The PDK used here is IHP SG13G2 with a modified .lib file: the timing, capacitance and power values were changed, while the .lef, .gds and wire RC files are unchanged. All results below are for the modified .lib, and differ from what the original PDK gives.

### config.mk
export PLATFORM = ihp-sg13g2
export DESIGN_NAME = lift_motion_ctrl
export DESIGN_NICKNAME = d
export VERILOG_FILES = /design/src/rtl/lift_motion_ctrl.sv
export SDC_FILE = /design/constraint.sdc
export NUM_CORES = 1
export LEC_CHECK = 0
export ABC_AREA = 1
export BUFFER_PORTS_ARGS = -buffer_cell sg13g2_buf_2
export CORE_ASPECT_RATIO = 0.9
export CORE_MARGIN = 30
export CORE_UTILIZATION = 50
export CTS_BUF_LIST = sg13g2_buf_8 sg13g2_buf_16
export CTS_CLUSTER_SIZE = 6
export DETAILED_ROUTE_END_ITERATION = 10
export LIB_FILES = /design/modified/sg13g2_stdcell_typ_1p20V_25C.lib
export PLACE_DENSITY = 0.74
export SLEW_MARGIN = 20
export SYNTH_ARGS = -nofsm -noshare
export SYNTH_HDL_FRONTEND = slang
export SYNTH_SLANG_ARGS = --single-unit
export TNS_END_PERCENT = 20
### constraint.sdc
create_clock -name clk -period 3.13 [get_ports clk]
set_input_delay 0.1565 -clock clk [delete_from_list [all_inputs] [get_ports clk]]
set_output_delay 0.1565 -clock clk [all_outputs]
set_load 0.005 [all_outputs]
### src/rtl/lift_motion_ctrl.sv
// lift_motion_ctrl: per-car motion controller.
// Turns the scheduled direction into a timed one-floor move, followed by a dwell (HOLD) period.
// A door event or an arrival also starts the dwell period.
//
// Ports:
//   clk        in   clock, rising edge
//   reset      in   synchronous, active-high reset
//   enable     in   low freezes state, counter and outputs; arrive is forced to 0
//   door_open  in   door is open
//   cur_floor  in   current floor (1..NUM_FLOORS)
//   dir        in   scheduled direction: 00 STOP, 10 UP, 01 DOWN, 11 illegal
//   next_floor out  target floor while moving, otherwise the held floor
//   move       out  car in motion
//   move_dir   out  direction of the current move (10/01), 00 when idle
//   arrive     out  one-cycle strobe when a move completes
//   busy       out  high in MOVING or HOLD
//   err        out  sticky illegal-command flag
//
// Optional feature: define LIFT_MOTION_ERR_EN to enable the sticky err flag.
// When the macro is not defined, err is tied to 0 and illegal commands are silently ignored.
module lift_motion_ctrl #(
    parameter int unsigned NUM_FLOORS   = 7,
    parameter int unsigned FLOOR_W      = 3,
    parameter int unsigned CLK_PER_MOVE = 1000000000,
    parameter int unsigned CLK_PER_HOLD = 10000000,
    parameter int unsigned CNT_W        = 32
) (
    input  logic               clk,
    input  logic               reset,
    input  logic               enable,
    input  logic               door_open,
    input  logic [FLOOR_W-1:0] cur_floor,
    input  logic [1:0]         dir,
    output logic [FLOOR_W-1:0] next_floor,
    output logic               move,
    output logic [1:0]         move_dir,
    output logic               arrive,
    output logic               busy,
    output logic               err
);

    typedef enum logic [1:0] {StIdle, StMoving, StHold} state_e;

    localparam logic [1:0]         DirUp    = 2'b10;
    localparam logic [1:0]         DirDown  = 2'b01;
    localparam logic [1:0]         DirIll   = 2'b11;
    localparam logic [FLOOR_W-1:0] TopFloor = FLOOR_W'(NUM_FLOORS);
    localparam logic [FLOOR_W-1:0] OneFloor = FLOOR_W'(1);
    localparam logic [CNT_W-1:0]   MoveLoad = CNT_W'(CLK_PER_MOVE - 1);
    localparam logic [CNT_W-1:0]   HoldLoad = CNT_W'(CLK_PER_HOLD - 1);

    state_e             state_q, state_d;
    logic [CNT_W-1:0]   cnt_q, cnt_d;
    logic [FLOOR_W-1:0] next_floor_q, next_floor_d;
    logic               move_q, move_d;
    logic [1:0]         move_dir_q, move_dir_d;
    logic               arrive_q, arrive_d;
    logic               illegal;
`ifdef LIFT_MOTION_ERR_EN
    logic               err_q, err_d;
`endif

    // A floor outside 1..NUM_FLOORS makes every command illegal, including STOP.
    assign illegal = (dir == DirIll) ||
                     (cur_floor == '0) || (cur_floor > TopFloor) ||
                     ((dir == DirUp) && (cur_floor >= TopFloor)) ||
                     ((dir == DirDown) && (cur_floor <= OneFloor));

    // State register
    always_ff @(posedge clk) begin
        if (reset) begin
            state_q      <= StIdle;
            cnt_q        <= '0;
            next_floor_q <= OneFloor;
            move_q       <= 1'b0;
            move_dir_q   <= 2'b00;
            arrive_q     <= 1'b0;
`ifdef LIFT_MOTION_ERR_EN
            err_q        <= 1'b0;
`endif
        end else begin
            state_q      <= state_d;
            cnt_q        <= cnt_d;
            next_floor_q <= next_floor_d;
            move_q       <= move_d;
            move_dir_q   <= move_dir_d;
            arrive_q     <= arrive_d;
`ifdef LIFT_MOTION_ERR_EN
            err_q        <= err_d;
`endif
        end
    end

    // Next-state logic; with enable low everything holds except the arrive strobe.
    always_comb begin
        state_d      = state_q;
        cnt_d        = cnt_q;
        next_floor_d = next_floor_q;
        move_d       = move_q;
        move_dir_d   = move_dir_q;
        arrive_d     = 1'b0;
`ifdef LIFT_MOTION_ERR_EN
        err_d        = err_q;
`endif
        if (enable) begin
            unique case (state_q)
                StIdle: begin
                    if (door_open) begin
                        next_floor_d = cur_floor;
                        cnt_d        = HoldLoad;
                        state_d      = StHold;
                    end else if (illegal) begin
                        next_floor_d = cur_floor;
`ifdef LIFT_MOTION_ERR_EN
                        err_d        = 1'b1;
`endif
                    end else if (dir == DirUp) begin
                        next_floor_d = cur_floor + OneFloor;
                        move_d       = 1'b1;
                        move_dir_d   = DirUp;
                        cnt_d        = MoveLoad;
                        state_d      = StMoving;
                    end else if (dir == DirDown) begin
                        next_floor_d = cur_floor - OneFloor;
                        move_d       = 1'b1;
                        move_dir_d   = DirDown;
                        cnt_d        = MoveLoad;
                        state_d      = StMoving;
                    end else begin
                        next_floor_d = cur_floor;
                    end
                end
                StMoving: begin
                    // door_open and dir are ignored: a started move always completes.
                    if (cnt_q != '0) begin
                        cnt_d = cnt_q - 1'b1;
                    end else begin
                        move_d     = 1'b0;
                        move_dir_d = 2'b00;
                        arrive_d   = 1'b1;
                        cnt_d      = HoldLoad;
                        state_d    = StHold;
                    end
                end
                StHold: begin
                    if (cnt_q != '0) begin
                        cnt_d = cnt_q - 1'b1;
                    end else begin
                        state_d = StIdle;
                    end
                end
                default: state_d = StIdle;
            endcase
        end
    end

    // Outputs
    always_comb begin
        next_floor = next_floor_q;
        move       = move_q;
        move_dir   = move_dir_q;
        arrive     = arrive_q & enable;
        busy       = (state_q != StIdle);
`ifdef LIFT_MOTION_ERR_EN
        err        = err_q;
`else
        err        = 1'b0;
`endif
    end

endmodule

### ihp-sg13g2_excerpts/config.mk
# Some lines of ihp-sg13g2/config.mk
# A value set with ?= is a default, which the design's own settings replace.
export DONT_USE_CELLS += \
sg13g2_lgcp_1 \
sg13g2_sighold \
sg13g2_slgcp_1 \
sg13g2_dfrbp_2
export IO_PLACER_V ?= Metal2
export IO_PLACER_H ?= Metal3
export CORE_MARGIN ?= 17.5
export PLACE_DENSITY ?= 0.65
export MIN_ROUTING_LAYER    ?= Metal2
export MAX_ROUTING_LAYER    ?= Metal5
### ihp-sg13g2_excerpts/tech.lef
# Some lines of ihp-sg13g2/lef/sg13g2_tech.lef
LAYER Metal2
  TYPE ROUTING ;
  DIRECTION VERTICAL ;
  PITCH 0.48 ;
  WIDTH 0.20 ;
END Metal2
LAYER Metal3
  TYPE ROUTING ;
  DIRECTION HORIZONTAL ;
  PITCH 0.42 ;
  WIDTH 0.20 ;
END Metal3
LAYER Metal4
  TYPE ROUTING ;
  DIRECTION VERTICAL ;
  PITCH 0.48 ;
  WIDTH 0.20 ;
END Metal4
LAYER Metal5
  TYPE ROUTING ;
  DIRECTION HORIZONTAL ;
  PITCH 0.42 ;
  WIDTH 0.20 ;
END Metal5
# Some lines of ihp-sg13g2/lef/sg13g2_stdcell.lef
SITE CoreSite
  CLASS CORE ;
  SIZE 0.48 BY 3.78 ;
END CoreSite
### ihp-sg13g2_excerpts/setRC.tcl
# Some lines of ihp-sg13g2/setRC.tcl
# kohm/um and pF/um, for estimates until the routed wires are extracted.
set_layer_rc -layer Metal2 -resistance 2.53519E-03 -capacitance 1.69121E-04
set_layer_rc -layer Metal3 -resistance 1.54329E-03 -capacitance 1.82832E-04
set_layer_rc -layer Metal4 -resistance 6.31424E-04 -capacitance 1.66454E-04
set_layer_rc -layer Metal5 -resistance 6.84051E-04 -capacitance 8.57431E-05
set_wire_rc -signal -resistance 2.07259E-03 -capacitance 1.73072E-04
set_wire_rc -clock -resistance 2.48603E-03 -capacitance 1.44812E-04
### ihp-sg13g2_excerpts/modified/cells.lib
/* Modified .lib (not the original IHP SG13G2 values) */
/* Excerpt of the modified library that the flow read. Cells: for some kinds of gate, the type with
   the most instances after synthesis of run 1. Some cells of the worst setup path after layout of
   run 1 are included. Delay tables are given for some arcs of that path, cut to the rows and
   columns near its slews and loads. Further tables are examples, with their first few index points
   only. Other cells, attributes and tables are omitted. */
/* /design/modified/sg13g2_stdcell_typ_1p20V_25C.lib (modified) */
library (sg13g2_stdcell_typ_1p20V_25C) {
  delay_model : table_lookup;
  capacitive_load_unit (1,pf);
  leakage_power_unit : "1pW";
  time_unit : "1ns";
  voltage_unit : "1V";
  nom_voltage : 1.2;
  power_lut_template (POWER_7x7ds1) {
    variable_1 : input_transition_time;
    variable_2 : total_output_net_capacitance;
  }
  lu_table_template (TIMING_DELAY_7x7ds1) {
    variable_1 : input_net_transition;
    variable_2 : total_output_net_capacitance;
  }
  power_lut_template (passive_POWER_7x1ds1) {
    variable_1 : input_transition_time;
  }
  cell (sg13g2_a21oi_1) {
    area : 9.072;
    cell_leakage_power : 115.622;
    pin (Y) {
      direction : "output";
      function : "!((A1*A2)+B1)";
      max_capacitance : 0.3;
      timing () {
        related_pin : "A1";
        timing_sense : negative_unate;
        timing_type : combinational;
        cell_rise (TIMING_DELAY_7x7ds1) {
          index_1 ("0.0186, 0.0966");
          index_2 ("0.001, 0.0234, 0.039");
          values ( \
            "0.0548849, 0.209083, 0.314421", \
            "0.0849979, 0.24706, 0.352894" \
          );
        }
      }
    }
    pin (A1) {
      direction : "input";
      capacitance : 0.00346601;
    }
    pin (A2) {
      direction : "input";
      capacitance : 0.00350691;
    }
    pin (B1) {
      direction : "input";
      capacitance : 0.00331003;
    }
  }
  cell (sg13g2_and2_1) {
    area : 9.072;
    cell_leakage_power : 123.849;
    pin (X) {
      direction : "output";
      function : "(A*B)";
      max_capacitance : 0.3;
      timing () {
        related_pin : "A";
        timing_sense : positive_unate;
        timing_type : combinational;
        cell_rise (TIMING_DELAY_7x7ds1) {
          index_1 ("0.0186, 0.0966");
          index_2 ("0.001, 0.0234");
          values ( \
            "0.0643086, 0.13103", \
            "0.0955326, 0.163198" \
          );
        }
      }
    }
    pin (A) {
      direction : "input";
      capacitance : 0.00320363;
    }
    pin (B) {
      direction : "input";
      capacitance : 0.00319551;
    }
  }
  cell (sg13g2_buf_1) {
    area : 7.2576;
    cell_leakage_power : 137.896;
    pin (X) {
      direction : "output";
      function : "A";
      max_capacitance : 0.3;
      timing () {
        related_pin : "A";
        timing_sense : positive_unate;
        timing_type : combinational;
        cell_rise (TIMING_DELAY_7x7ds1) {
          index_1 ("0.0966, 0.174, 0.3294, 0.6408");
          index_2 ("0.0234, 0.039");
          values ( \
            "0.140274, 0.181302", \
            "0.160532, 0.201482", \
            "0.190542, 0.231415", \
            "0.234068, 0.27459" \
          );
        }
      }
    }
    pin (A) {
      direction : "input";
      capacitance : 0.00289714;
    }
  }
  cell (sg13g2_dfrbpq_1) {
    area : 48.9888;
    cell_leakage_power : 505.411;
    pin (Q) {
      direction : "output";
      function : "IQ";
      max_capacitance : 0.3;
      timing () {
        related_pin : "CLK";
        timing_sense : non_unate;
        timing_type : rising_edge;
        cell_fall (TIMING_DELAY_7x7ds1) {
          index_1 ("0.0186, 0.0966");
          index_2 ("0.001, 0.0234");
          values ( \
            "0.189771, 0.257215", \
            "0.23603, 0.303629" \
          );
        }
      }
    }
    pin (CLK) {
      direction : "input";
      capacitance : 0.00357289;
      internal_power () {
        rise_power (passive_POWER_7x1ds1) {
          index_1 ("0.0186, 0.0966, 0.174");
          values ( \
            "0.0171225, 0.0165238, 0.0165647" \
          );
        }
      }
    }
    pin (D) {
      direction : "input";
      capacitance : 0.00183131;
    }
    pin (RESET_B) {
      direction : "input";
      capacitance : 0.00656179;
    }
    ff (IQ,IQN) {
      clear : "RESET_B'";
      clocked_on : "CLK";
      next_state : "D";
    }
  }
  cell (sg13g2_inv_1) {
    area : 5.4432;
    cell_leakage_power : 68.0435;
    pin (Y) {
      direction : "output";
      function : "!(A)";
      max_capacitance : 0.3;
      timing () {
        related_pin : "A";
        timing_sense : negative_unate;
        timing_type : combinational;
        cell_rise (TIMING_DELAY_7x7ds1) {
          index_1 ("0.0186, 0.0966, 0.174");
          index_2 ("0.001, 0.0234, 0.039");
          values ( \
            "0.0215929, 0.0891417, 0.134544", \
            "0.0418251, 0.133748, 0.180959", \
            "0.0519323, 0.169082, 0.221799" \
          );
        }
      }
    }
    pin (A) {
      direction : "input";
      capacitance : 0.00395708;
    }
  }
  cell (sg13g2_nand2_1) {
    area : 7.2576;
    cell_leakage_power : 52.8096;
    pin (Y) {
      direction : "output";
      function : "!(A*B)";
      max_capacitance : 0.3;
      internal_power () {
        related_pin : "B";
        rise_power (POWER_7x7ds1) {
          index_1 ("0.0186, 0.0966");
          index_2 ("0.001, 0.0234, 0.039");
          values ( \
            "0.00308822, 0.0033218, 0.00328273", \
            "0.00284671, 0.00310629, 0.00311451" \
          );
        }
      }
    }
    pin (A) {
      direction : "input";
      capacitance : 0.00277049;
    }
    pin (B) {
      direction : "input";
      capacitance : 0.002859;
    }
  }
  cell (sg13g2_nand3_1) {
    area : 9.072;
    pin (Y) {
      direction : "output";
      function : "!(A*B*C)";
      max_capacitance : 0.3;
      timing () {
        related_pin : "A";
        timing_sense : negative_unate;
        timing_type : combinational;
        cell_fall (TIMING_DELAY_7x7ds1) {
          index_1 ("0.0966, 0.174");
          index_2 ("0.001, 0.0234, 0.039");
          values ( \
            "0.0735858, 0.230106, 0.329314", \
            "0.0907712, 0.267469, 0.36864" \
          );
        }
      }
      timing () {
        related_pin : "C";
        timing_sense : negative_unate;
        timing_type : combinational;
        cell_fall (TIMING_DELAY_7x7ds1) {
          index_1 ("0.0966, 0.174, 0.3294");
          index_2 ("0.001, 0.0234");
          values ( \
            "0.0878665, 0.237189", \
            "0.105882, 0.265194", \
            "0.130644, 0.313155" \
          );
        }
      }
    }
    pin (A) {
      direction : "input";
      capacitance : 0.00276458;
    }
    pin (B) {
      direction : "input";
      capacitance : 0.00288911;
    }
    pin (C) {
      direction : "input";
      capacitance : 0.00286;
    }
  }
  cell (sg13g2_nor2_1) {
    area : 7.2576;
    cell_leakage_power : 79.6066;
    pin (Y) {
      direction : "output";
      function : "!(A+B)";
      max_capacitance : 0.3;
      timing () {
        related_pin : "A";
        timing_sense : negative_unate;
        timing_type : combinational;
        cell_fall (TIMING_DELAY_7x7ds1) {
          index_1 ("0.0186, 0.0966");
          index_2 ("0.001, 0.0234");
          values ( \
            "0.0248955, 0.0758929", \
            "0.0509223, 0.122015" \
          );
        }
      }
      internal_power () {
        related_pin : "B";
        rise_power (POWER_7x7ds1) {
          index_1 ("0.0186, 0.0966");
          index_2 ("0.001, 0.0234");
          values ( \
            "0.00300584, 0.00356805", \
            "0.00289359, 0.00322721" \
          );
        }
      }
    }
    pin (A) {
      direction : "input";
      capacitance : 0.00325353;
    }
    pin (B) {
      direction : "input";
      capacitance : 0.00312339;
    }
  }
  cell (sg13g2_nor2_2) {
    area : 10.8864;
    pin (Y) {
      direction : "output";
      function : "!(A+B)";
      max_capacitance : 0.3;
      timing () {
        related_pin : "A";
        timing_sense : negative_unate;
        timing_type : combinational;
        cell_rise (TIMING_DELAY_7x7ds1) {
          index_1 ("0.0186, 0.0966");
          index_2 ("0.001, 0.0234");
          values ( \
            "0.0390007, 0.105141", \
            "0.0621008, 0.135529" \
          );
        }
      }
    }
    pin (A) {
      direction : "input";
      capacitance : 0.00620955;
    }
    pin (B) {
      direction : "input";
      capacitance : 0.00599662;
    }
  }
  cell (sg13g2_o21ai_1) {
    area : 9.072;
    cell_leakage_power : 96.2464;
    pin (Y) {
      direction : "output";
      function : "!((A1+A2)*B1)";
      max_capacitance : 0.3;
      timing () {
        related_pin : "A1";
        timing_sense : negative_unate;
        timing_type : combinational;
        cell_rise (TIMING_DELAY_7x7ds1) {
          index_1 ("0.0186, 0.0966");
          index_2 ("0.001, 0.0234, 0.039");
          values ( \
            "0.0955833, 0.319787, 0.473307", \
            "0.136348, 0.366126, 0.520051" \
          );
        }
      }
    }
    pin (A1) {
      direction : "input";
      capacitance : 0.00380985;
    }
    pin (A2) {
      direction : "input";
      capacitance : 0.00377488;
    }
    pin (B1) {
      direction : "input";
      capacitance : 0.00362688;
    }
  }
  cell (sg13g2_tiehi) {
    area : 7.2576;
    cell_leakage_power : 33.0977;
    pin (L_HI) {
      direction : "output";
      function : "1";
    }
  }
  cell (sg13g2_xnor2_1) {
    area : 14.5152;
    cell_leakage_power : 167.5;
    pin (Y) {
      direction : "output";
      function : "!(A^B)";
      max_capacitance : 0.3;
      timing () {
        related_pin : "A";
        timing_sense : non_unate;
        timing_type : combinational;
        cell_rise (TIMING_DELAY_7x7ds1) {
          index_1 ("0.0186, 0.0966, 0.174");
          index_2 ("0.001, 0.0234");
          values ( \
            "0.0679951, 0.233019", \
            "0.102422, 0.273229", \
            "0.123809, 0.307959" \
          );
        }
      }
    }
    pin (A) {
      direction : "input";
      capacitance : 0.00573423;
    }
    pin (B) {
      direction : "input";
      capacitance : 0.00519008;
    }
  }
}
# results with the modified .lib
Word-level counts from Yosys, hierarchy flattened --
Index checks and enable logic that the tools add are counted.
Storage, ports and cells: output and inout port bits 9, flip-flop bits (word level) 41, logic and storage cells 72
Operators by class: equal/unequal tests 13, add/sub/neg operators 3, mux-type cells 29, $lt $le $gt $ge 2, reductions and logical operators 16, bitwise operators 3
Operators with widths (count):
- $mux 32 | 6
- $pmux 32 s3 | 1
- $reduce_bool 32->1 | 1
- $sub 32x1->32 const B | 1
- $mux 2 | 9
- $mux 3 | 4
- $ne 2x2->1 const B | 5
- $reduce_and 5->1 | 2
- $eq 2x2->1 const B | 3
- $mux 1 | 6
- $ne 3x3->1 const B | 2
- $pmux 2 s3 | 1
- $reduce_and 6->1 | 1
- $eq 2x1->1 const B | 2
- $ne 4x4->1 const B | 1
- $pmux 2 s2 | 1
- $reduce_bool 2->1 | 2
- $add 3x1->3 const B | 1
- $ge 3x3->1 const B | 1
- $le 3x1->1 const B | 1
- $logic_not 3->1 | 1
- $logic_or 1x1->1 | 3
- $reduce_bool 3->1 | 1
- $reduce_or 3->1 | 1
- other kinds (7) | 9

Longest topological paths before layout --
Gate-level depths: netlist of run 1.
depth in word-level cells 7, mapped depth 16, mapped depth without buffers 16

Worst setup path after synthesis of run 1 --
No wires, ideal clock.
path kind register to register, start point register cnt_q[0], end point register cnt_q[27], data arrival time 2.057 ns, setup slack 0.927 ns, stages on the path, launching flop included 15, library setup time 0.146 ns, data required time 2.984 ns, path buffers 0, cells stage by stage dfrbpq_1 nor2_2 nand2_2 nor3_2 nand4_1 nor3_2 nand4_1 nor3_2 nand3_1 nor3_2 nor2b_2 nor2_2 nor2_1 nor2_1 nor2_1
Between the ends: cells in the longest elaborated chain, start to end 3, elaborated cells on any way between the ends 7
Ends and longest elaborated chain:
- from (decl) | line 53 | logic [CNT_W-1:0] cnt_q, cnt_d;
- from (signal assigned) | line 83 | cnt_q <= cnt_d;
- $sub 32x1->32 or $reduce_bool 32->1 (tied branches)
- $mux 32 (tied with other cells) | line 146 | if (cnt_q != '0) begin
- $pmux 32 s3 or $reduce_and 5->1 (tied branches)
Several ways; a longest one is shown, not always the timed one. The select of a mux whose other input is x is not followed. A chain may end at the register's enable or synchronous reset.

Final worst setup path of run 1 --
start point register cnt_q[0], end point register cnt_q[17]
Same word-level chain as after synthesis.

Cells and area after synthesis of run 1, for the excerpt's cell types --
Cells by type:
- nor2_1 | count 95, total area 689.5 µm²
- nand2_1 | count 75, total area 544.3 µm²
- inv_1 | count 46, total area 250.4 µm²
- dfrbpq_1 | count 41, total area 2008.5 µm²
- a21oi_1 | count 26, total area 235.9 µm²
- nand3_1 | count 15, total area 136.1 µm²
- xnor2_1 | count 12, total area 174.2 µm²
- nor2_2 | count 5, total area 54.4 µm²
- buf_1 | count 5, total area 36.3 µm²
- and2_1 | count 3, total area 27.2 µm²
- o21ai_1 | count 2, total area 18.1 µm²
- tiehi | count 1, total area 7.3 µm²
- other types (12) | count 63, total area 647.7 µm²
- all cells | count 389, total area 4829.9 µm²

Worst setup path after layout of run 1, arc by arc --
Extracted parasitics: loads include the wires, and delays are computed at the effective capacitance, not at the whole load.
Launch: path kind register to register, clock arrival at the launching flip-flop 0.1763 ns
Arcs:
- dfrbpq_1 | arc CLK to Q, edges rise to fall, input wire delay 0.0000 ns, input slew 0.0298 ns, fanout 4, output load 0.0208 pF, cell delay 0.2558 ns
- nor2_2 | arc A to Y, edges fall to rise, input wire delay 0.0002 ns, input slew 0.0878 ns, fanout 3, output load 0.0169 pF, cell delay 0.1110 ns
- nand2_2 | arc A to Y, edges rise to fall, input wire delay 0.0001 ns, input slew 0.0900 ns, fanout 4, output load 0.0213 pF, cell delay 0.1058 ns
- nor3_2 | arc C to Y, edges fall to rise, input wire delay 0.0003 ns, input slew 0.0878 ns, fanout 3, output load 0.0124 pF, cell delay 0.1188 ns
- nand4_1 | arc A to Y, edges rise to fall, input wire delay 0.0002 ns, input slew 0.1164 ns, fanout 4, output load 0.0189 pF, cell delay 0.2546 ns
- nor3_2 | arc C to Y, edges fall to rise, input wire delay 0.0001 ns, input slew 0.2573 ns, fanout 4, output load 0.0180 pF, cell delay 0.1858 ns
- nand3_1 | arc A to Y, edges rise to fall, input wire delay 0.0002 ns, input slew 0.1696 ns, fanout 2, output load 0.0071 pF, cell delay 0.1378 ns
- nor3_1 | arc C to Y, edges fall to rise, input wire delay 0.0000 ns, input slew 0.1121 ns, fanout 2, output load 0.0084 pF, cell delay 0.1506 ns
- nand3_1 | arc A to Y, edges rise to fall, input wire delay 0.0001 ns, input slew 0.1465 ns, fanout 3, output load 0.0132 pF, cell delay 0.1770 ns
- nor3_1 | arc C to Y, edges fall to rise, input wire delay 0.0001 ns, input slew 0.1526 ns, fanout 3, output load 0.0157 pF, cell delay 0.2308 ns
- nand3_1 | arc C to Y, edges rise to fall, input wire delay 0.0001 ns, input slew 0.2418 ns, fanout 5, output load 0.0205 pF, cell delay 0.2641 ns
- nand2_1 | arc A to Y, edges fall to rise, input wire delay 0.0001 ns, input slew 0.2161 ns, fanout 7, output load 0.0313 pF, cell delay 0.2168 ns
- buf_1 | arc A to X, edges rise to rise, input wire delay 0.0001 ns, input slew 0.1749 ns, fanout 7, output load 0.0313 pF, cell delay 0.1812 ns
- buf_1 | arc A to X, edges rise to rise, input wire delay 0.0006 ns, input slew 0.1260 ns, fanout 6, output load 0.0245 pF, cell delay 0.1506 ns
- nand2_1 | arc A to Y, edges rise to fall, input wire delay 0.0001 ns, input slew 0.0999 ns, fanout 1, output load 0.0036 pF, cell delay 0.0706 ns
- nand2_1 | arc A to Y, edges fall to rise, input wire delay 0.0000 ns, input slew 0.0495 ns, fanout 1, output load 0.0041 pF, cell delay 0.0436 ns
- nor2_1 | arc A to Y, edges rise to fall, input wire delay 0.0000 ns, input slew 0.0477 ns, fanout 1, output load 0.0029 pF, cell delay 0.0396 ns
End of the path: data arrival time 2.8730 ns, data required time 3.1651 ns, setup slack 0.2921 ns

# results with the modified .lib
==> results of run 1 <==
-- path summary, 6_finish.rpt --
check / to / depth (start not counted) / slack (ns) / startpoint
max: cnt_q[17]$_SDFFE_PP0P_ / 16 / 0.29 / cnt_q[0]$_SDFFE_PP0P_
min: move$_SDFFE_PP0P_ / 2 / 0.18 / reset
max reg2reg: cnt_q[17]$_SDFFE_PP0P_ / 16 / 0.29 / cnt_q[0]$_SDFFE_PP0P_
min reg2reg: cnt_q[31]$_SDFFE_PP0P_ / 2 / 0.34 / cnt_q[31]$_SDFFE_PP0P_
-- registers in the layout (all words and copies together), names as in the netlist --
register,count
cnt_q,32
next_floor,3
move_dir,2
state_q,2
arrive_q,1
move,1
-- metal layers --
metal,share of wire (%),up-vias,GRT usage (%)
Metal2,55,963,11.12
Metal1,-,1344,-
Metal4,1.9,0,0
Metal5,0,-,0
Metal3,43,27,6.893
-- kinds of logic (layout without fill, tap and decap cells) --
kind of cell / count (synthesis) / after routing / share of synthesized area (%)
and+or+nand+nor: 248 / 248 / 41.66
buffers and inverters: 55 / 92 / 6.799
DFF: 41 / 41 / 41.59
AOI/OAI and AO/OA: 31 / 31 / 6.048
xor gates and xnor gates: 12 / 12 / 3.606
other: 2 / 42 / 0.3005
-- power by group through the flow --
stage                     clock network (mW)  logic [mW]  registers [mW]
after global placement                     0       0.228            1.20
after CTS                              0.534       0.232            1.19
after floorplan                            0       0.186            1.19
after detailed placement                   0       0.231            1.20
after global routing                   0.553       0.256            1.19
final                                  0.521       0.232            1.19
-- final cells by class --
class	count	area, um^2	area share [%]
inverters	46	250.4	4.517
flip-flops and latches	41	2009	36.24
repair buffers	30	250.4	4.517
tie cells	42	304.8	5.499
multi-input cells	291	2478	44.71
clock buffers	9	212.3	3.830
clock inverters	7	38.10	0.6874
-- Yosys cell counts, types with 2 or more instances --
| cell | instances |
|---|---|
| xnor2_1 | 12 |
| a21o_1 | 3 |
| nand2b_1 | 7 |
| nand3_1 | 15 |
| o21ai_1 | 2 |
| nor2b_1 | 22 |
| nand2_1 | 75 |
| a21oi_1 | 26 |
| nor2_1 | 95 |
| and2_1 | 3 |
| dfrbpq_1 | 41 |
| nand4_1 | 3 |
| nand2_2 | 2 |
| buf_1 | 5 |
| buf_2 | 3 |
| nor2_2 | 5 |
| inv_1 | 46 |
| nor3_2 | 6 |
| nor3_1 | 13 |
==> metrics.cfg, run 1 <==
[logic_synthesis]
post_synth_num_cell_types = 24
synth_top_area_cell = dfrbpq_1
synth_top_flop_cell = dfrbpq_1
avgSynthCellArea_um2 = 12.42
synth.cell_area_um2 = 4830
yosysWarningCount = 1
ys_seq_area_share_pct = 41.59
netlist_instances = 389
synth_top_area_share_pct = 41.59
synth_seq_cells = 41
ys_top_cells_by_area = dfrbpq_1 42%, nor2_1 14%, nand2_1 11%

[routing]
ant_nets = 0
drc_errors = 0
finalWirelength_um = 7736
wl_metal2_um = 4239
vias_per_cell = 5.009
metal4_length_um = 150
via_count = 2334
drt_iter0_markers = 125
dr.pass1.iters = 4
wl_metal3_um = 3346
routedWlPerCell_um = 16.60

[cells_and_area]
num_antenna_cells = 0
area_growth_pct = 14.76
nNetsFinal = 470
final_core_util_pct = 59.21
fill_cells = 530
layout-drive-gt1-share_pct = 8.798
final_area_um2 = 5543
most-common-layout-cells = 95 x nor2_1, 75 x nand2_1, 53 x inv_1
stdcell_count = 466
final_common_cell = nor2_1

[critical_path]
crit_family = simple AND/OR/NAND/NOR gates
crit_path_top_delay_cell = dfrbpq_1
path_max_fanout = 7
slowest_delay_ns = 0.26
required_ns = 3.17
cp_num_buf_inv = 2
cp_data_arrival_time_ns = 2.87
setup.worst_path.start_class = register
path_class = register to register
crit_chain = nor2_2, nand2_2, nor3_2, nand4_1, nor3_2, nand3_1, nor3_1, nand3_1, nor3_1, nand3_1, nand2_1, buf_1, buf_1, nand2_1, nand2_1, nor2_1
end_kind = register

[placed_design]
detailed_place_hpwl_um = 6274
dp_cells = 450
pre_cts_ws_ns = 0.3392
portBuffers = 16
globalplace.congestion = 0.4834
dpl_cell_area_um2 = 5293

[clocking]
cts_tree = done
hold_buffers = 0
path_clk_slew_ns = 0.03
clockBufferDepth = 2
cts_buffers = 9
clk_latency_ns = 0.18
cts_sinks = 41
h-tree-depth = 3
ctsResizeCount = 0
root_buffer = buf_8
cts_setup_buffers = 0

[power_and_ir_drop]
p_total_mw = 1.944
vdd_drop_max_v = 0.004044
p_leak_nw = 173.6
p_int_mw = 1.633
p_sw_share_pct = 15.97
power_frac_clock_pct = 26.8
power_frac_comb_pct = 11.9
switchingPower_uw = 310.5
p_per_area_nw_per_um2 = 350.7
seqPwrFrac_pct = 61.2

[sta]
timing.hold.ws_ns = 0.1772
period_minus_slack_ns = 2.838
fmaxAchievable_mhz = 352.4
hold_viol = 0
finalClockSkew_ns = 0.003534
slew_violations = 0
worst_slew_pin_slew_ns = 0.2901
fin_crit_sh_pct = 90.67
fin_ws_ns = 0.2921
setup-violations-final = 0
setup_tns_ns = 0
rsz0062_at_grt = false
drv_fanout = 0
max_slew_margin_pct = 88.43

[global_routing]
grt_pass1_wl_um = 12630
grt_pass1_vias = 2262
overflow = 0
grt_antenna_before_repair = 0
grt_start_max_net_pins = 9
grtUsageTotal_pct = 4.398

[floorplanning]
fp.dieW_um = 163.6
nWellTaps = 0
initial_core_util_pct = 51.59
die_y_um = 153.2
die_area_um2 = 25070
rows = 24
core_area_um2 = 9362
num_io_pins = 18

[min_path]
hold_class = primary input to register

[flow_run]
drv_cap = 0

[run_status]
status = finished, final reports clean

(Power assumes the default switching activity.)
==> run 2, diff against run 1 <==
--- a/config.mk
+++ b/config.mk
@@ -15,6 +15,7 @@
 export DETAILED_ROUTE_END_ITERATION = 10
 export LIB_FILES = /design/modified/sg13g2_stdcell_typ_1p20V_25C.lib
 export PLACE_DENSITY = 0.74
+export RECOVER_POWER = 50
 export SLEW_MARGIN = 20
 export SYNTH_ARGS = -nofsm -noshare
 export SYNTH_HDL_FRONTEND = slang
# results with the modified .lib
==> metrics.cfg, run 2 (synthesis gave the netlist of run 1 again) <==
[power_and_ir_drop]
switchingPower_uw = 309.1
seqPwrFrac_pct = 61.3
p_leak_nw = 173.6
p_sw_share_pct = 15.93
power_frac_comb_pct = 11.8
power_frac_clock_pct = 26.9
p_int_mw = 1.631
p_total_mw = 1.940
p_per_area_nw_per_um2 = 352.3
vdd_drop_max_v = 0.004046

[routing]
vias_per_cell = 5.069
dr.pass1.iters = 4
drt_iter0_markers = 118
finalWirelength_um = 7765
via_count = 2362
routedWlPerCell_um = 16.66
drc_errors = 0
ant_nets = 0

[global_routing]
grtUsageTotal_pct = 4.398
grt_antenna_before_repair = 0
gr-usage-metal3_pct = 6.893
use_metal4_pct = 0
overflow = 0
grt_pass1_wl_um = 12630
grt_busiest_layer = Metal2
grt_pass1_vias = 2262
metal2_usage_pct = 11.12
grt_start_max_net_pins = 9

[sta]
rsz0062_at_grt = false
worst_slew_pin_slew_ns = 0.3861
fmaxAchievable_mhz = 352.0
finalClockSkew_ns = 0.005512
drv_fanout = 0
hold_viol = 0
fin_crit_sh_pct = 90.76
setup_tns_ns = 0
setup-violations-final = 0
max_slew_margin_pct = 84.60
slew_violations = 0
period_minus_slack_ns = 2.841

[placed_design]
detailed_place_hpwl_um = 6274
globalplace.congestion = 0.4834
portBuffers = 16

[cells_and_area]
area_growth_pct = 14.01
largest_reg_flops = 32
most-common-layout-cells = 95 x nor2_1, 75 x nand2_1, 53 x inv_1
nNetsFinal = 470
num_antenna_cells = 0
layout-drive-gt1-share_pct = 6.438
largest-register = cnt_q
final_common_cell = nor2_1

[floorplanning]
nWellTaps = 0
rows = 24
num_io_pins = 18
die_y_um = 153.2
die_area_um2 = 25070
initial_core_util_pct = 51.59
fp.dieW_um = 163.6
core_area_um2 = 9362

[critical_path]
setup.worst_path.start_class = register
path_class = register to register
required_ns = 3.16
end_kind = register
cp_data_arrival_time_ns = 2.87
path_max_fanout = 7

[clocking]
h-tree-depth = 3
clk_latency_ns = 0.18
root_buffer = buf_8
cts_tree = done
cts_sinks = 41
path_clk_slew_ns = 0.03
cts_buffers = 9
hold_buffers = 0
clockBufferDepth = 2
cts_setup_buffers = 0
ctsResizeCount = 0

[flow_run]
drv_cap = 0

[run_status]
status = finished, final reports clean

[min_path]
hold_class = primary input to register

==> run 2: cell count changes in the layout (fill, tap and decap cells not counted) <==
cell | before | now
buf_1 | 12 | 20
buf_2 | 18 | 10
nor3_1 | 13 | 16
nor3_2 | 6 | 3
==> run 2: final cells by class <==
class                      count  area [um^2]
inverter                      46        250.4
clock inverter                 7        38.10
fill                         536         3856
sequential                    41         2009
multi-input combinational    291         2457
clock buffer                   9        212.3
timing repair buffer          30        235.9
tie                           42        304.8
==> run 2: routing by layer <==
| metal | vias to the layer above | wire [um] |
|---|---|---|
| Metal5 | - | 19 |
| Metal3 | 37 | 3333 |
| Metal1 | 1344 | - |
| Metal4 | 3 | 223 |
| Metal2 | 978 | 4188 |
==> run 2: worst paths after layout <==
path / from / to / slack (ns) / depth (start not counted)
worst min-delay path: reset / move$_SDFFE_PP0P_ / 0.18 / 2
worst max-delay path: cnt_q[0]$_SDFFE_PP0P_ / cnt_q[18]$_SDFFE_PP0P_ / 0.29 / 13
worst min register to register: cnt_q[31]$_SDFFE_PP0P_ / cnt_q[31]$_SDFFE_PP0P_ / 0.34 / 2
worst max register to register: cnt_q[0]$_SDFFE_PP0P_ / cnt_q[18]$_SDFFE_PP0P_ / 0.29 / 13
==> run 2: power groups by stage <==
stage | Sequential (mW) | Combinational [mW] | Clock, mW
CTS | 1.19 | 0.232 | 0.534
floorplan | 1.19 | 0.186 | 0
finish | 1.19 | 0.229 | 0.521
detailed placement | 1.20 | 0.231 | 0
global route | 1.19 | 0.252 | 0.553
global placement | 1.20 | 0.228 | 0
==> run 2: through the flow <==
| stage | worst slack (ns) | instances | util [%] | hold WS, ns | cell area [um^2] |
|---|---|---|---|---|---|
| 6_report | 0.2894 | 466 | 58.82 | 0.1783 | 5507 |
| 5_1_grt | 0.008357 | 466 | 58.82 | 0.1676 | 5507 |
| 4_1_cts | 0.3147 | 466 | 59.21 | 0.1705 | 5543 |
| 3_5_place_dp | 0.3392 | 450 | 56.53 | 0.3274 | 5293 |
| 3_3_place_gp | 0.5091 | 450 | 56.53 | 0.3255 | 5293 |
| 2_1_floorplan | 0.9274 | 429 | - | 0.2585 | 5120 |
==> run 2: critical path, stage by stage, from the launching register on <==
cell      delay, ns
dfrbpq_1       0.26
nor2_2         0.11
nand2_2        0.11
nor3_2         0.12
nand4_1        0.25
nor3_2         0.19
nand4_1        0.28
nor3_1         0.39
nand3_1        0.20
nor3_1         0.25
nor2b_1        0.10
nor3_1         0.16
nor2b_1        0.17
nor2b_1        0.11
==> run 3, diff against run 2 <==
--- a/config.mk
+++ b/config.mk
@@ -5,8 +5,8 @@
 export SDC_FILE = /design/constraint.sdc
 export NUM_CORES = 1
 export LEC_CHECK = 0
-export ABC_AREA = 1
 export BUFFER_PORTS_ARGS = -buffer_cell sg13g2_buf_2
+export CAP_MARGIN = 20
 export CORE_ASPECT_RATIO = 0.9
 export CORE_MARGIN = 30
 export CORE_UTILIZATION = 50
@@ -16,7 +16,6 @@
 export LIB_FILES = /design/modified/sg13g2_stdcell_typ_1p20V_25C.lib
 export PLACE_DENSITY = 0.74
 export RECOVER_POWER = 50
-export SLEW_MARGIN = 20
 export SYNTH_ARGS = -nofsm -noshare
 export SYNTH_HDL_FRONTEND = slang
 export SYNTH_SLANG_ARGS = --single-unit
# results with the modified .lib
==> metrics.cfg, run 3 <==
[global_routing]
grt_pass1_vias = 2637
overflow = 0
grtUsageTotal_pct = 5.291
grt_antenna_before_repair = 0
grt_start_max_net_pins = 9
grt_pass1_wl_um = 15540

[sta]
max_slew_margin_pct = 77.03
fin_crit_sh_pct = 82.30
slew_violations = 0
rsz0062_at_grt = false
finalClockSkew_ns = 0.003181
hold_viol = 0
drv_fanout = 0
setup-violations-final = 0
fin_ws_ns = 0.5539
period_minus_slack_ns = 2.576
worst_slew_pin_slew_ns = 0.5758
timing.hold.ws_ns = 0.1485
setup_tns_ns = 0
fmaxAchievable_mhz = 388.2

[clocking]
cts_tree = done
cts_buffers = 9
hold_buffers = 0
h-tree-depth = 3
cts_sinks = 41
path_clk_slew_ns = 0.03
clockBufferDepth = 2
clk_latency_ns = 0.18
root_buffer = buf_8
cts_setup_buffers = 0
ctsResizeCount = 0

[critical_path]
cp_data_arrival_time_ns = 2.57
required_ns = 3.12
crit_path_start = cnt_q[0]$_SDFFE_PP0P_
end_kind = register
path_class = register to register
worst_r2r_path_depth = 7
r2r_start = cnt_q[0]$_SDFFE_PP0P_
setup.worst_path.start_class = register
path_max_fanout = 7

[power_and_ir_drop]
p_total_mw = 2.004
p_per_area_nw_per_um2 = 363.8
p_leak_nw = 175.3
vdd_drop_max_v = 0.004532

[cells_and_area]
layout-drive-gt1-share_pct = 4.988
area_growth_pct = 13.45
largest-register = cnt_q
nNetsFinal = 425
final_area_um2 = 5509
largest_reg_flops = 32
num_antenna_cells = 0
most-common-layout-cells = 41 x o21ai_1, 41 x dfrbpq_1, 41 x tiehi

[logic_synthesis]
synth_top_area_share_pct = 41.37
ys_seq_area_share_pct = 41.37
post_synth_num_cell_types = 32
ys_top_cells_by_area = dfrbpq_1 41%, o21ai_1 7.7%, a21oi_1 6.4%
synthTopCellsByCount = 41 x dfrbpq_1, 41 x o21ai_1, 34 x a21oi_1
yosysWarningCount = 1
synth_top_area_cell = dfrbpq_1
netlist_instances = 344
synth_seq_cells = 41
avgSynthCellArea_um2 = 14.11
synth.cell_area_um2 = 4855
synth_top_flop_cell = dfrbpq_1

[placed_design]
globalplace.congestion = 0.4678
dpl_cell_area_um2 = 5293
pre_cts_ws_ns = 0.7605
detailed_place_hpwl_um = 7553
portBuffers = 16

[min_path]
whs_path_depth = 2
hold_class = primary input to register
min_from = reset

[floorplanning]
die_area_um2 = 25150
fp.dieW_um = 163.9
rows = 24
die_y_um = 153.5
num_io_pins = 18
core_area_um2 = 9362
initial_core_util_pct = 51.86
nWellTaps = 0

[routing]
ant_nets = 0
drc_errors = 0
via_count = 2667
dr.pass1.iters = 4
drt_iter0_markers = 182
vias_per_cell = 6.335
finalWirelength_um = 9700
routedWlPerCell_um = 23.04

[run_status]
status = finished, final reports clean

[flow_run]
drv_cap = 0

run 3: cell count changes in the layout (fill, tap and decap cells not counted), moves of 11 or more:
cell and delta:
nor2b_1 -14, inv_1 -24, nor2_1 -68, buf_1 +12, o21ai_1 +39, nor3_1 +12
nor4_1 +15, xnor2_1 -11, nand2_1 -47, a221oi_1 +14
run 3: final timing paths:
kind,end,slack [ns]
max,cnt_q[14]$_SDFFE_PP0P_,0.55
min,next_floor[1]$_SDFFE_PP0P_,0.15
max reg2reg,cnt_q[14]$_SDFFE_PP0P_,0.55
min reg2reg,cnt_q[31]$_SDFFE_PP0P_,0.34
run 3: routing by layer:
layer,global-route usage [%],wire [um],vias to the layer above
Metal5,0,26,-
Metal4,0.05291,581,4
Metal3,8.559,4208,109
Metal2,12.98,4883,1175
Metal1,-,-,1379
run 3: cells by family after synthesis:
group	Yosys count	share of synthesized area, %
compound gates	93	19.21
flops	41	41.37
simple gates	166	32.59
other cells	2	0.2990
mux	1	0.3737
xor+xnor	1	0.2990
buf+inv	40	5.867
run 3: layout make-up:
cell class | count | area (um^2)
clock inverter | 7 | 38.10
tie | 42 | 304.8
multi-input combinational | 261 | 2529
inverter | 22 | 119.8
clock buffer | 9 | 212.3
sequential | 41 | 2009
fill | 524 | 3854
timing repair buffer | 39 | 295.7
run 3: per-stage QoR:
step | cells | util (%)
2_1_floorplan | 384 | -
3_3_place_gp | 405 | 56.53
3_5_place_dp | 405 | 56.53
4_1_cts | 421 | 59.21
5_1_grt | 421 | 58.84
6_report | 421 | 58.84
run 3: power breakdown:
part	internal [mW]	total, mW	switching, mW
registers	1.18	1.20	0.0260
logic	0.117	0.281	0.163
clock network	0.350	0.522	0.172
total	1.64	2.00	0.361
run 3: critical path, stage by stage, from the launching register on:
cell	delay (ns)
dfrbpq_1	0.28
nor4_1	0.30
nand4_1	0.47
nor4_1	0.45
or3_2	0.42
buf_1	0.20
a21oi_1	0.09
o21ai_1	0.18
